### src/rtl/sequence_generator_pkg.sv
// Shared definitions for the sequence generator: FSM state encoding and default sizing.
package sequence_generator_pkg;

  localparam int DEF_DEPTH  = 16;
  localparam int DEF_ADDR_W = 4;
  localparam int DEF_DAT_W  = 4;

  typedef enum logic {
    ST_IDLE = 1'b0,
    ST_PLAY = 1'b1
  } state_e;

endpackage

### src/rtl/sequence_generator_mem.sv
// Symbol store: DEPTH x DAT_W register file, one synchronous write port, one async read port.
module sequence_generator_mem #(
  parameter int DEPTH  = 16,
  parameter int ADDR_W = 4,
  parameter int DAT_W  = 4
) (
  input  logic              CLK,
  input  logic              wr_en,
  input  logic [ADDR_W-1:0] wr_addr,
  input  logic [DAT_W-1:0]  wr_data,
  input  logic [ADDR_W-1:0] rd_addr,
  output logic [DAT_W-1:0]  rd_data
);

  // Contents are intentionally not reset; the length counter masks stale entries.
  logic [DAT_W-1:0] mem_q [DEPTH];

  always_ff @(posedge CLK) begin
    if (wr_en) begin
      mem_q[wr_addr] <= wr_data;
    end
  end

  assign rd_data = mem_q[rd_addr];

endmodule

### src/rtl/sequence_generator.sv
// Stores a list of symbols entered by LOAD strobes and replays them as CE-paced
// (DAT_O, STB_O) strobes, one-shot or looping.
module sequence_generator
  import sequence_generator_pkg::*;
#(
  parameter int DEPTH  = DEF_DEPTH,
  parameter int ADDR_W = DEF_ADDR_W,
  parameter int DAT_W  = DEF_DAT_W
) (
  input  logic              CLK,
  input  logic              SYS_NRST,
  input  logic              CE,
  input  logic              LOAD,
  input  logic [DAT_W-1:0]  DAT_I,
  input  logic              START,
  input  logic              STOP,
  input  logic              CLR,
  input  logic              LOOP,
  output logic [DAT_W-1:0]  DAT_O,
  output logic              STB_O,
  output logic              BUSY,
  output logic              DONE,
  output logic [ADDR_W:0]   LEN,
  output logic [ADDR_W-1:0] POS,
  output logic              FULL
);

  localparam logic [ADDR_W:0] LEN_ONE  = (ADDR_W+1)'(1);
  localparam logic [ADDR_W:0] LEN_FULL = (ADDR_W+1)'(DEPTH);

  state_e              state_q, state_d;
  logic [ADDR_W:0]     len_q, len_d;
  logic [ADDR_W-1:0]   rd_ptr_q, rd_ptr_d;
  logic [ADDR_W-1:0]   pos_q, pos_d;
  logic [DAT_W-1:0]    dat_q, dat_d;
  logic                stb_q, stb_d;
  logic                done_q, done_d;

  logic                wr_en;
  logic [DAT_W-1:0]    rd_data;
  logic                full;
  logic                last_sym;

  sequence_generator_mem #(
    .DEPTH  (DEPTH),
    .ADDR_W (ADDR_W),
    .DAT_W  (DAT_W)
  ) u_mem (
    .CLK     (CLK),
    .wr_en   (wr_en),
    .wr_addr (len_q[ADDR_W-1:0]),
    .wr_data (DAT_I),
    .rd_addr (rd_ptr_q),
    .rd_data (rd_data)
  );

  assign full     = (len_q == LEN_FULL);
  assign last_sym = ({1'b0, rd_ptr_q} == (len_q - LEN_ONE));

  always_comb begin
    state_d  = state_q;
    len_d    = len_q;
    rd_ptr_d = rd_ptr_q;
    pos_d    = pos_q;
    dat_d    = dat_q;
    stb_d    = 1'b0;
    done_d   = 1'b0;
    wr_en    = 1'b0;

    case (state_q)
      ST_IDLE: begin
        // STOP outranks every other command, so it swallows the cycle even when idle.
        if (!STOP) begin
          if (CLR) begin
            len_d = '0;
          end else if (START) begin
            if (len_q != '0) begin
              rd_ptr_d = '0;
              state_d  = ST_PLAY;
            end
          end else if (LOAD && !full) begin
            wr_en = 1'b1;
            len_d = len_q + LEN_ONE;
          end
        end
      end

      ST_PLAY: begin
        if (STOP) begin
          state_d = ST_IDLE;
        end else if (CLR) begin
          state_d = ST_IDLE;
          len_d   = '0;
        end else if (CE) begin
          stb_d = 1'b1;
          dat_d = rd_data;
          pos_d = rd_ptr_q;
          if (last_sym) begin
            rd_ptr_d = '0;
            if (!LOOP) begin
              done_d  = 1'b1;
              state_d = ST_IDLE;
            end
          end else begin
            rd_ptr_d = rd_ptr_q + 1'b1;
          end
        end
      end

      default: state_d = ST_IDLE;
    endcase
  end

  always_ff @(posedge CLK or negedge SYS_NRST) begin
    if (!SYS_NRST) begin
      state_q  <= ST_IDLE;
      len_q    <= '0;
      rd_ptr_q <= '0;
      pos_q    <= '0;
      dat_q    <= '0;
      stb_q    <= 1'b0;
      done_q   <= 1'b0;
    end else begin
      state_q  <= state_d;
      len_q    <= len_d;
      rd_ptr_q <= rd_ptr_d;
      pos_q    <= pos_d;
      dat_q    <= dat_d;
      stb_q    <= stb_d;
      done_q   <= done_d;
    end
  end

  assign DAT_O = dat_q;
  assign STB_O = stb_q;
  assign BUSY  = (state_q == ST_PLAY);
  assign DONE  = done_q;
  assign LEN   = len_q;
  assign POS   = pos_q;
  assign FULL  = full;

endmodule

### config.mk
export PLATFORM = asap7
export DESIGN_NAME = sequence_generator
export DESIGN_NICKNAME = d
export VERILOG_FILES = /design/src/rtl/sequence_generator_pkg.sv /design/src/rtl/sequence_generator_mem.sv /design/src/rtl/sequence_generator.sv
export SDC_FILE = /design/constraint.sdc
export NUM_CORES = 1
export LEC_CHECK = 0
export BUFFER_PORTS_ARGS = -buffer_cell BUFx4_ASAP7_75t_R
export CAP_MARGIN = 20
export CORE_MARGIN = 1
export CORE_UTILIZATION = 55
export CORNER = TC
export DETAILED_ROUTE_END_ITERATION = 8
export GPL_TIMING_DRIVEN = 0
export PLACE_DENSITY = 0.75
export SLEW_MARGIN = 20
export SYNTH_ARGS = -nofsm -noshare
export SYNTH_HDL_FRONTEND = slang
export SYNTH_HIERARCHICAL = 1
export SYNTH_MINIMUM_KEEP_SIZE = 0
export SYNTH_SLANG_ARGS = --single-unit
### constraint.sdc
# times in ps, capacitances in fF
create_clock -name CLK -period 995 [get_ports CLK]
set_clock_uncertainty 5 [all_clocks]
set_input_delay 99.5 -clock CLK [delete_from_list [all_inputs] [get_ports CLK]]
set_output_delay 99.5 -clock CLK [all_outputs]
set_load 0.5 [all_outputs]
Yosys cells after proc, flatten, opt, wreduce, memory -nomap -nowiden
Memory sizes are Yosys's and may differ from the RTL's. A register that Yosys moved wholly into a read port is not among the register bits. Index checks and enable logic that the tools add are counted.

Memories: 1. Output and inout bits: 17. Word-level logic and storage cells: 75. Bits in latches: 0. ROM bits: 0. Memory bits (writable): 64. Bits in registers: 16.

Equality and inequality tests: 12. Reduce and logical (&&, ||, !) cells: 7. Mux-type cells: 43. Shifts and indexed selects: 0. Multiply operators: 0. Divide/modulo/power cells: 0. Magnitude comparators: 0. Add/subtract/negate cells: 3. Bitwise gates (word level): 3.

Memories: u_mem.mem_q (words 16, bits a word 4, read ports 1, clocked after Yosys merged registers in 1, write ports 1, RTL line sequence_generator_mem.sv:16) `logic [DAT_W-1:0] mem_q [DEPTH];`.

Operators by type and width (count): $mux W4 (8); $mux W5 (6); $mux W1 (26); $ne A2 B2 Y1 const B (8); $pmux W5 S2 (1); $pmux W4 S2 (1); $reduce_and A7 Y1 (1); $ne A3 B3 Y1 const B (2); $add A5 B1 Y5 const B (1); $eq A4 B5 Y1 (1); $eq A5 B5 Y1 const B (1); $reduce_and A5 Y1 (1); $reduce_bool A5 Y1 (1); $sub A5 B1 Y5 const B (1); $add A4 B1 Y4 const B (1); $reduce_and A4 Y1 (1); $not A1 Y1 (3); $logic_not A1 Y1 (2); $pmux W1 S2 (1); $logic_and A1 B1 Y1 (1).

Depth between registers and ports, before layout
Gate-level depths: netlist of the first run.

Depth after elaboration: 10. Mapped depth: 9. Depth with buffers taken out: 7.

By module
The synthesis of the first run kept the hierarchy.

By module, submodules not included: sequence_generator_mem (times used 1, area each 46.335 µm², cells each 362); sequence_generator (times used 1, area each 17.409 µm², cells each 129).

Worst setup path after synthesis of the first run
OpenSTA, ideal clock, no wires.

Path type: reg-to-reg. From: register len_q[0] (netlist: LEN[0]). To: memory u_mem.mem_q[0][0]. Required time: 971.9 ps. Buffers on the path: 2. Data arrival time: 303.3 ps. Path slack: 668.6 ps. Period minus slack after synthesis: 326.4 ps. Stages on the path, launching flop included: 10. Cells stage by stage: DFFASRHQNx1 > BUFx6f > AND4x2 > AOI211x1 > AND2x2 > INVx1 > OR5x1 > BUFx2 > NAND2x1 > OA21x2.

Cells in the longest elaborated chain, start to end: 10.

Ends and longest elaborated chain: start, declared (RTL line sequence_generator.sv:32) `logic [ADDR_W:0] len_q, len_d;`; start signal, assigned (RTL line sequence_generator.sv:125) `len_q <= len_d;`; $eq A5 B5 Y1 (RTL line sequence_generator.sv:57) `assign full = (len_q == LEN_FULL);`; $logic_not A1 Y1 (RTL line sequence_generator.sv:81) `end else if (LOAD && !full) begin`; $logic_and A1 B1 Y1 (RTL line sequence_generator.sv:81); $mux W1 (RTL line sequence_generator.sv:81); $mux W1 (RTL line sequence_generator.sv:76) `end else if (START) begin`; $mux W1 (RTL line sequence_generator.sv:74) `if (CLR) begin`; $mux W1 (RTL line sequence_generator.sv:73) `if (!STOP) begin`; $mux W1 (RTL line sequence_generator.sv:70) `case (state_q)`; via wr_en (RTL line sequence_generator.sv:39) `logic wr_en;`; $mux W1 (RTL line sequence_generator_mem.sv:19) `if (wr_en) begin`; $mux W1 (not written as such) (RTL line sequence_generator_mem.sv:20) `mem_q[wr_addr] <= wr_data;`; end, declared (RTL line sequence_generator_mem.sv:16).

The timed path passes the listed nets, and every way through them passes these cells.

==> impl_metrics.json, run 1 <==
{
  "outcome": "complete, no violations",
  "postCtsSetupRepairBufs": 0,
  "tightest_slew_ps": 87.4,
  "hold_buffers": 0,
  "rows": 39,
  "pre_cts_ws_ps": 628,
  "stdcell_area_um2": 72.1,
  "synth.area.top_cells": "DFFHQNx1 29%, NAND2x1 12%, DFFASRHQNx1 12%",
  "cts.repair.resized": 0,
  "crit_arrival_ps": 418,
  "synthDistinctLibCells": 34,
  "synth_common_cells": "91 x NAND2x1, 64 x DFFHQNx1, 59 x INVx1, 55 x OA21x2, 33 x OA211x2",
  "clk_latency_ps": 64,
  "avgSynthCellArea_um2": 0.130,
  "h-tree-depth": 3,
  "groute.usage.overall": 0.0913,
  "yosysMostFrequentCell": "NAND2x1",
  "synth_compound_area_frac": 0.231,
  "num_vias": 4359,
  "synth-seq-cells": 84,
  "cts_root_buf": "BUFx4",
  "slew_headroom": 0.727,
  "nNetsFinal": 561,
  "synth_top_area_cell": "DFFHQNx1",
  "ys_dominant_reg_cell": "DFFHQNx1",
  "synth_area_um2": 63.7,
  "core_area_um2": 113,
  "slew_viol_final": 0,
  "synth_simple_gate_area_share": 0.235,
  "rsz0062_at_grt": "no",
  "via_per_inst": 6.90,
  "ys_seq_area_frac": 0.412,
  "power_density_mw_per_mm2": 4170,
  "p_leak_nw": 70.2,
  "areaGrowthSynthToFinish_pct": 13.1,
  "routed_wl_um": 1180,
  "synth_fa_ha_area_frac": 0,
  "firstDrtPassIters": 4,
  "first_global_vias": 3956,
  "final_util": 0.640,
  "grt_start_max_net_pins": 21,
  "max_stage_delay_ps": 60,
  "ant_nets": 0,
  "crit_chain": "BUFx3 > INVx1 > INVx2 > BUFx2 > OA211x2 > OA33x2 > AND2x4 > AND2x2 > AO21x1",
  "total_power_mw": 0.301,
  "route.m3.wl_um": 560,
  "hold_violations": 0,
  "wl_m4_um": 98,
  "overflow": 0,
  "drv_cap": 0,
  "gp_congestion": 0.649,
  "dpl_cell_area_um2": 69.7,
  "max_freq_mhz": 2750,
  "numCtsBuffers": 9,
  "holdWs_ps": 28.5,
  "finalSetupTns_ps": 0,
  "cp.required_ps": 1050,
  "start_util": 0.566,
  "die-width_um": 12.8,
  "yosysWarnings": 33,
  "finalCritPeriodShare": 0.365,
  "drive_gt1_frac": 0.377,
  "cts_tree": "done",
  "clock_sink_count": 84,
  "m2_length_um": 489,
  "endpoint_kind": "flop",
  "drc": 0,
  "critical_path_class": "reg2reg",
  "fp.dieArea_um2": 163,
  "wire_per_inst_um": 1.87,
  "period_minus_slack_ps": 363,
  "fin_ws_ps": 632,
  "setup_viol_count_final": 0,
  "crit_slowest_cell": "DFFASRHQNx1",
  "path_clk_slew_ps": 26,
  "die_y_um": 12.8,
  "clock_path_buffers": 2,
  "diodes": 0,
  "worstPathMaxFanout": 11,
  "syn_inst": 491,
  "vdd_drop_max_uv": 3110,
  "synth-async-reset-ratio": 0.238,
  "hpwl_um": 883,
  "cp-start-kind": "flop",
  "drt_iter0_markers": 74,
  "synth_comb_area_leader": "simple AND/OR/NAND/NOR gates",
  "io_buffers": 28,
  "ios": 29,
  "synth_top_area_share": 0.293,
  "dpl.cell_count": 616,
  "instances_no_fill": 632,
  "synthXorXnorAreaFrac": 0.0126,
  "hold_path.class": "in2async",
  "grt_pass1_wl_um": 1920
}
-- layer usage --
metal  vias up  global-route usage  part of all wire
M7           -                   0                 0
M6           0                   0                 0
M5           0              0.0268             0.026
M4          30              0.0236             0.083
M3         238               0.173              0.47
M2        2364               0.226              0.41
M1        1727                   -                 -
-- kinds of logic (layout without fill, tap and decap cells) --
family / Yosys count / count (layout)
other cells: 1 / 20
xor+xnor: 5 / 5
simple gates: 163 / 163
compound gates: 136 / 136
buf+inv: 102 / 146
flops: 84 / 84
-- final cells by class --
type,instances,area (um^2)
tie,20,0.875
fill,606,40.5
inverter,65,2.93
tap,78,2.27
clock buffer,13,2.11
timing repair buffer,28,2.86
multi-input combinational,304,30.5
sequential,84,26.2
buffer,37,3.98
clock inverter,3,0.248
-- cells in the final DEF, fill, tap and decap left out, drive strengths merged --
master | netlist | routed
AND5 | 2 | 2
XOR2 | 2 | 2
OA21 | 55 | 55
OR4 | 7 | 7
OR3 | 6 | 6
BUF | 37 | 78
INV | 65 | 68
AO211 | 1 | 1
OAI22 | 2 | 2
TIEHI | 1 | 20
XNOR2 | 3 | 3
OAI21 | 4 | 4
OR2 | 3 | 3
AOI211 | 1 | 1
AND3 | 10 | 10
OA211 | 33 | 33
NOR2 | 20 | 20
AND4 | 2 | 2
OA33 | 8 | 8
DFFHQN | 64 | 64
NAND2 | 91 | 91
AND2 | 16 | 16
AO21 | 27 | 27
DFFASRHQN | 20 | 20
AO32 | 1 | 1
OR5 | 6 | 6
AO22 | 1 | 1
AOI21 | 3 | 3
-- sequential cells by signal, summed over array words and instances (netlist names) --
register,count
DONE,1
BUSY,1
DAT_O,4
POS,4
rd_ptr_q,4
STB_O,1
u_mem/mem_q,64
LEN,5
-- critical path, delay by kind of cell (launching register included) --
kind,cells,cell delay (ps)
buf+inv,4,141
compound gates,3,109
flops,1,60
simple gates,2,40
-- power by group --
| group | internal (mW) | total (mW) | switching (mW) |
|---|---|---|---|
| sequential | 0.114 | 0.123 | 0.00882 |
| combinational | 0.0564 | 0.0983 | 0.0418 |
| clock | 0.0437 | 0.0794 | 0.0357 |
| total | 0.214 | 0.301 | 0.0863 |
-- path summary, 6_finish.rpt --
path / slack (ps) / cells past startpoint / end / from
max: 632 / 9 / DAT_O[1] / rd_ptr_q[1]
min reg2reg: 52 / 1 / POS[0] / POS[0]
min in group CLK: 46 / 2 / LEN[0] / CLR
max in group asynchronous: 931 / 1 / DAT_O[1] / SYS_NRST
max reg2reg: 632 / 9 / DAT_O[1] / rd_ptr_q[1]
min: 28 / 1 / LEN[4] / SYS_NRST
No activity file was read; power rests on OpenSTA's default activity.
==> inputs of run 2 (changes only) <==
--- a/config.mk
+++ b/config.mk
@@ -5,6 +5,7 @@
 export SDC_FILE = /design/constraint.sdc
 export NUM_CORES = 1
 export LEC_CHECK = 0
+export ABC_AREA = 1
 export BUFFER_PORTS_ARGS = -buffer_cell BUFx4_ASAP7_75t_R
 export CAP_MARGIN = 20
 export CORE_MARGIN = 1
==> constraint.sdc (replaced) <==
# times in ps, capacitances in fF
create_clock -name CLK -period 360 [get_ports CLK]
set_clock_uncertainty 5 [all_clocks]
set_input_delay 36 -clock CLK [delete_from_list [all_inputs] [get_ports CLK]]
set_output_delay 36 -clock CLK [all_outputs]
set_load 0.5 [all_outputs]
==> run 2 against run 1 <==
Net effect:
- synthesized cell count increased by 1.8%
- first-iteration DRC count shrank 12%
- via count increased by 0.21%
- final cell count grew 2.7%
- highest routed layer unchanged
==> impl_metrics.json, run 2 <==
{
  "outcome": "complete, no violations",
  "grt_pass1_wl_um": 1960,
  "crit_slowest_cell": "DFFASRHQNx1",
  "period_minus_slack_ps": 347,
  "synth_simple_gate_area_share": 0.257,
  "hold_path.class": "in2reg",
  "drv_cap": 0,
  "synth_area_um2": 67.0,
  "core_area_um2": 118,
  "tightest_slew_ps": 91.5,
  "io_buffers": 28,
  "critical_path_class": "reg2reg",
  "drt_iter0_markers": 65,
  "synth_top_area_share": 0.279,
  "h-tree-depth": 3,
  "areaGrowthSynthToFinish_pct": 12.0,
  "rows": 40,
  "cts_root_buf": "BUFx4",
  "wl_m4_um": 85,
  "synthDistinctLibCells": 30,
  "vdd_drop_max_uv": 8060,
  "fp.dieArea_um2": 170,
  "synth_fa_ha_area_frac": 0,
  "cp-start-kind": "flop",
  "hpwl_um": 883,
  "nNetsFinal": 576,
  "max_stage_delay_ps": 64,
  "clock_path_buffers": 2,
  "syn_inst": 500,
  "synth_top_area_cell": "DFFHQNx1",
  "gp_congestion": 0.560,
  "slew_viol_final": 0,
  "hold_violations": 0,
  "grt_start_max_net_pins": 21,
  "endpoint_kind": "flop",
  "ys_dominant_reg_cell": "DFFHQNx1",
  "die_y_um": 13.0,
  "pre_cts_ws_ps": 15.4,
  "yosysWarnings": 33,
  "crit_chain": "BUFx6f > AND2x4 > NAND2x2 > NOR2x2 > NOR2x2 > AND2x2 > AND3x1 > NAND2x1 > NAND2x1 > OA21x2",
  "via_per_inst": 6.73,
  "synth_comb_area_leader": "compound AO/OA/AOI/OAI gates",
  "cts_tree": "done",
  "dpl.cell_count": 627,
  "overflow": 0,
  "yosysMostFrequentCell": "NAND2x1",
  "firstDrtPassIters": 3,
  "cp.required_ps": 408,
  "slew_headroom": 0.714,
  "synthXorXnorAreaFrac": 0.0168,
  "numCtsBuffers": 9,
  "fin_ws_ps": 13.4,
  "diodes": 0,
  "finalCritPeriodShare": 0.963,
  "synth_common_cells": "105 x NAND2x1, 64 x DFFHQNx1, 61 x OA21x2, 52 x AOI21x1, 34 x NOR2x1",
  "max_flop_register": "u_mem/mem_q",
  "ios": 29,
  "synth_compound_area_frac": 0.259,
  "worstPathMaxFanout": 8,
  "largest_register_ffs": 64,
  "path_clk_slew_ps": 27,
  "p_leak_nw": 68.1,
  "setup_viol_count_final": 0,
  "synth-async-reset-ratio": 0.238,
  "route.m3.wl_um": 569,
  "ant_nets": 0,
  "first_global_vias": 3968,
  "max_freq_mhz": 2880,
  "groute.usage.overall": 0.0929,
  "layout_common_cells": "105 x NAND2x1, 64 x DFFHQNx1, 61 x OA21x2",
  "start_util": 0.566,
  "postCtsSetupRepairBufs": 0,
  "clk_latency_ps": 65,
  "avgSynthCellArea_um2": 0.134,
  "rsz0062_at_grt": "yes",
  "ys_seq_area_frac": 0.392,
  "m2_length_um": 528,
  "power_density_mw_per_mm2": 12800,
  "drc": 0,
  "crit_arrival_ps": 395,
  "synth.area.top_cells": "DFFHQNx1 28%, NAND2x1 14%, DFFASRHQNx1 11%",
  "mostFrequentLayoutCell": "NAND2x1",
  "num_vias": 4368,
  "clock_sink_count": 84,
  "instances_no_fill": 649,
  "holdWs_ps": 3.47,
  "die-width_um": 13.0,
  "wire_per_inst_um": 1.86,
  "drive_gt1_frac": 0.320,
  "synth-seq-cells": 84,
  "routed_wl_um": 1210
}
[run 2: cell types whose count changed after synthesis, moves of 7 or more]
cell,before,now
AOI21x1,3,52
BUFx3,16,3
INVx1,59,31
NAND2x1,91,105
NAND2x2,0,8
NOR2x1,20,34
OA211x2,33,0
OA33x2,8,0
OAI21x1,4,23
OR4x1,7,0
[run 2: where the power goes]
group,switching [mW],internal [mW]
Combinational,0.245,0.196
Clock,0.101,0.0604
Sequential,0.0328,0.322
[run 2: timing repair]
item / 4_1_cts / 5_1_grt
gates resized for setup: 0 / 0
endpoints found under the hold margin: 36 / 0
hold buffers: 6 / 0
setup endpoints to repair: 0 / 1
[run 2: worst paths after layout]
check,startpoint,end,slack [ps],depth (start not counted)
max,LEN[1],u_mem/mem_q[7][2],13,10
min,STOP,DONE,3,3
max reg2reg,LEN[1],u_mem/mem_q[7][2],13,10
min reg2reg,u_mem/mem_q[10][3],u_mem/mem_q[10][3],60,2
max in group asynchronous,SYS_NRST,LEN[2],314,3
min in group asynchronous,SYS_NRST,POS[1],9,3
[run 2: critical path: cells and delay by family, from the launching register on]
family	cells	cell delay, ps
AND/OR/NAND/NOR	8	210
buffers and inverters	1	27
flip-flops	1	64
AO/OA/AOI/OAI	1	23
[run 2: cell families after synthesis]
kind of cell	after synthesis
AND/OR/NAND/NOR	182
AO/OA/AOI/OAI	162
flip-flops	84
buffers and inverters	64
XOR/XNOR	7
other	1
[run 2: layer usage]
| metal | vias up | share of wire | global-route usage |
|---|---|---|---|
| M4 | 30 | 0.070 | 0.0198 |
| M3 | 161 | 0.47 | 0.172 |
| M7 | - | 0 | 0 |
| M1 | 1728 | - | - |
| M5 | 0 | 0.021 | 0.0268 |
| M2 | 2449 | 0.44 | 0.237 |
| M6 | 0 | 0 | 0 |
[run 2: cell type report]
| class | count | area [um^2] |
|---|---|---|
| plain buffers | 23 | 3.02 |
| clock buffers | 11 | 1.11 |
| clock inverters | 5 | 0.452 |
| fillers | 645 | 43.4 |
| inverters | 41 | 1.97 |
| multi-input cells | 351 | 35.7 |
| flip-flops and latches | 84 | 26.2 |
| well taps | 80 | 2.33 |
| tie cells | 20 | 0.875 |
| repair buffers | 34 | 3.30 |
[run 2: per-stage QoR]
| step | total power, mW | util | instance area [um^2] | TNS, ps |
|---|---|---|---|---|
| 4_1_cts | 0.958 | 0.633 | 75.0 | 0 |
| 3_5_place_dp | 0.804 | 0.617 | 73.0 | 0 |
| 5_1_grt | 0.990 | 0.633 | 75.0 | -0.162 |
| 3_3_place_gp | 0.800 | 0.617 | 73.0 | 0 |
| 6_report | 0.957 | 0.633 | 75.0 | 0 |
| 2_1_floorplan | 0.730 | - | 67.8 | 0 |
==> inputs of run 3 (changes only) <==
--- a/config.mk
+++ b/config.mk
@@ -8,6 +8,7 @@
 export ABC_AREA = 1
 export BUFFER_PORTS_ARGS = -buffer_cell BUFx4_ASAP7_75t_R
 export CAP_MARGIN = 20
+export CORE_ASPECT_RATIO = 1.25
 export CORE_MARGIN = 1
 export CORE_UTILIZATION = 55
 export CORNER = TC
==> run 3 against run 2 <==
Net effect:
- die area rose by 0.17%
- fmax shrank 2.1%
- via count is 0.80% lower
- highest routed layer unchanged
==> impl_metrics.json, run 3 (synthesis results as in run 2) <==
{
  "drive_gt1_frac": 0.317,
  "whs_path_depth": 3,
  "postCtsSetupRepairBufs": 0,
  "h-tree-depth": 3,
  "cp-start-kind": "flop",
  "slew_viol_final": 0,
  "dpl_cell_area_um2": 73.3,
  "worstPathMaxFanout": 8,
  "crit_arrival_ps": 400,
  "slew_headroom": 0.710,
  "crit_buf_inv": 1,
  "final_util": 0.629,
  "ant_nets": 0,
  "r2r.worst_path.cells": 10,
  "clock_sink_count": 84,
  "drv_cap": 0,
  "power_density_mw_per_mm2": 12600,
  "ios": 29,
  "max_freq_mhz": 2830,
  "io_buffers": 28,
  "hpwl_um": 915,
  "core_area_um2": 119,
  "endpoint_kind": "flop",
  "vdd_drop_max_uv": 5610,
  "p_sw_mw": 0.368,
  "max_stage_delay_ps": 64,
  "rows": 45,
  "routed_wl_um": 1230,
  "die_y_um": 14.3,
  "overflow": 0,
  "first_global_vias": 3973,
  "finalSetupTns_ps": 0,
  "grt_start_max_net_pins": 21,
  "max_flop_register": "u_mem/mem_q",
  "hold_path.class": "in2reg",
  "num_vias": 4333,
  "cp.required_ps": 406,
  "period_minus_slack_ps": 354,
  "critical_path.top_delay_family": "simple AND/OR/NAND/NOR gates",
  "clk_latency_ps": 64,
  "crit_slowest_cell": "DFFASRHQNx1",
  "cts.repair.resized": 0,
  "gp_congestion": 0.565,
  "finalCritPeriodShare": 0.983,
  "outcome": "complete, no violations",
  "stdcell_area_um2": 75.1,
  "numCtsBuffers": 9,
  "p_leak_nw": 68.0,
  "cts_root_buf": "BUFx4",
  "setup_viol_count_final": 0,
  "via_per_inst": 6.60,
  "mostFrequentLayoutCell": "NAND2x1",
  "seqPwrFrac": 0.373,
  "fp.dieArea_um2": 170,
  "groute.usage.overall": 0.0921,
  "route.m3.wl_um": 664,
  "crit_chain": "BUFx6f > AND2x4 > NAND2x2 > NOR2x2 > NOR2x2 > AND2x2 > AND3x1 > NAND2x1 > NAND2x1 > OA21x2",
  "layout_common_cells": "105 x NAND2x1, 64 x DFFHQNx1, 61 x OA21x2",
  "cts_tree": "done",
  "largest_register_ffs": 64,
  "holdWs_ps": 6.44,
  "pre_cts_ws_ps": 11.6,
  "rsz0062_at_grt": "yes",
  "crit_cells": 10,
  "combPwrFrac": 0.467,
  "tightest_slew_ps": 92.7,
  "hold_violations": 0,
  "internal_power_mw": 0.583,
  "die-width_um": 11.9,
  "drt_iter0_markers": 77,
  "drc": 0,
  "clock_path_buffers": 2,
  "path_clk_slew_ps": 24,
  "start_util": 0.561,
  "critical_path_class": "reg2reg",
  "p_clk_frac": 0.160,
  "nNetsFinal": 576,
  "m2_length_um": 465,
  "firstDrtPassIters": 3,
  "grt_pass1_wl_um": 1970,
  "areaGrowthSynthToFinish_pct": 12.2,
  "sw_frac_of_total": 0.387,
  "fin_ws_ps": 6.04,
  "wl_m4_um": 69,
  "diodes": 0,
  "wire_per_inst_um": 1.88
}
[run 3: final cells by class]
type                    instances  area (um^2)
plain buffers                  23         3.02
clock buffers                  12         1.27
clock inverters                 2        0.146
fillers                       653         44.3
inverters                      41         1.97
multi-input cells             351         35.7
flip-flops and latches         84         26.2
well taps                      90         2.62
tie cells                      20        0.875
repair buffers                 34         3.30
[run 3: per-layer routing]
metal  track usage  part of all wire  vias up
M7               0                 0        -
M6               0                 0        0
M5          0.0298             0.028        0
M4          0.0185             0.056       30
M3           0.196              0.54      178
M2           0.202              0.38     2399
M1               -                 -     1726
[run 3: power by group through the flow]
stage | Clock [mW] | Combinational [mW] | Sequential (mW)
after CTS | 0.153 | 0.443 | 0.355
after global routing | 0.162 | 0.462 | 0.357
after floorplan | 0 | 0.368 | 0.362
final | 0.152 | 0.444 | 0.355
after global placement | 0 | 0.438 | 0.365
after detailed placement | 0 | 0.442 | 0.365
[run 3: final timing paths]
kind / from / endpoint / slack (ps)
max: LEN[0] / u_mem/mem_q[7][3] / 6
min: STOP / DONE / 6
max reg2reg: LEN[0] / u_mem/mem_q[7][3] / 6
min reg2reg: u_mem/mem_q[10][0] / u_mem/mem_q[10][0] / 60
max in group asynchronous: SYS_NRST / rd_ptr_q[3] / 310
min in group asynchronous: SYS_NRST / STB_O / 11
[run 3: worst reg2reg max path, delay by kind of cell (launching register included)]
kind,cells,stage delay [ps]
compound gates,1,24
flops,1,64
buf+inv,1,28
simple gates,8,220
[run 3: stage by stage]
step | power [mW] | cells
floorplan | 0.730 | 519
global placement | 0.803 | 637
detailed placement | 0.807 | 637
CTS | 0.951 | 653
global route | 0.982 | 657
finish | 0.950 | 657
[run 3: repair_timing]
item,CTS,global route
hold buffers,2,4
endpoints found under the setup margin,0,7
endpoints found under the hold margin,20,11
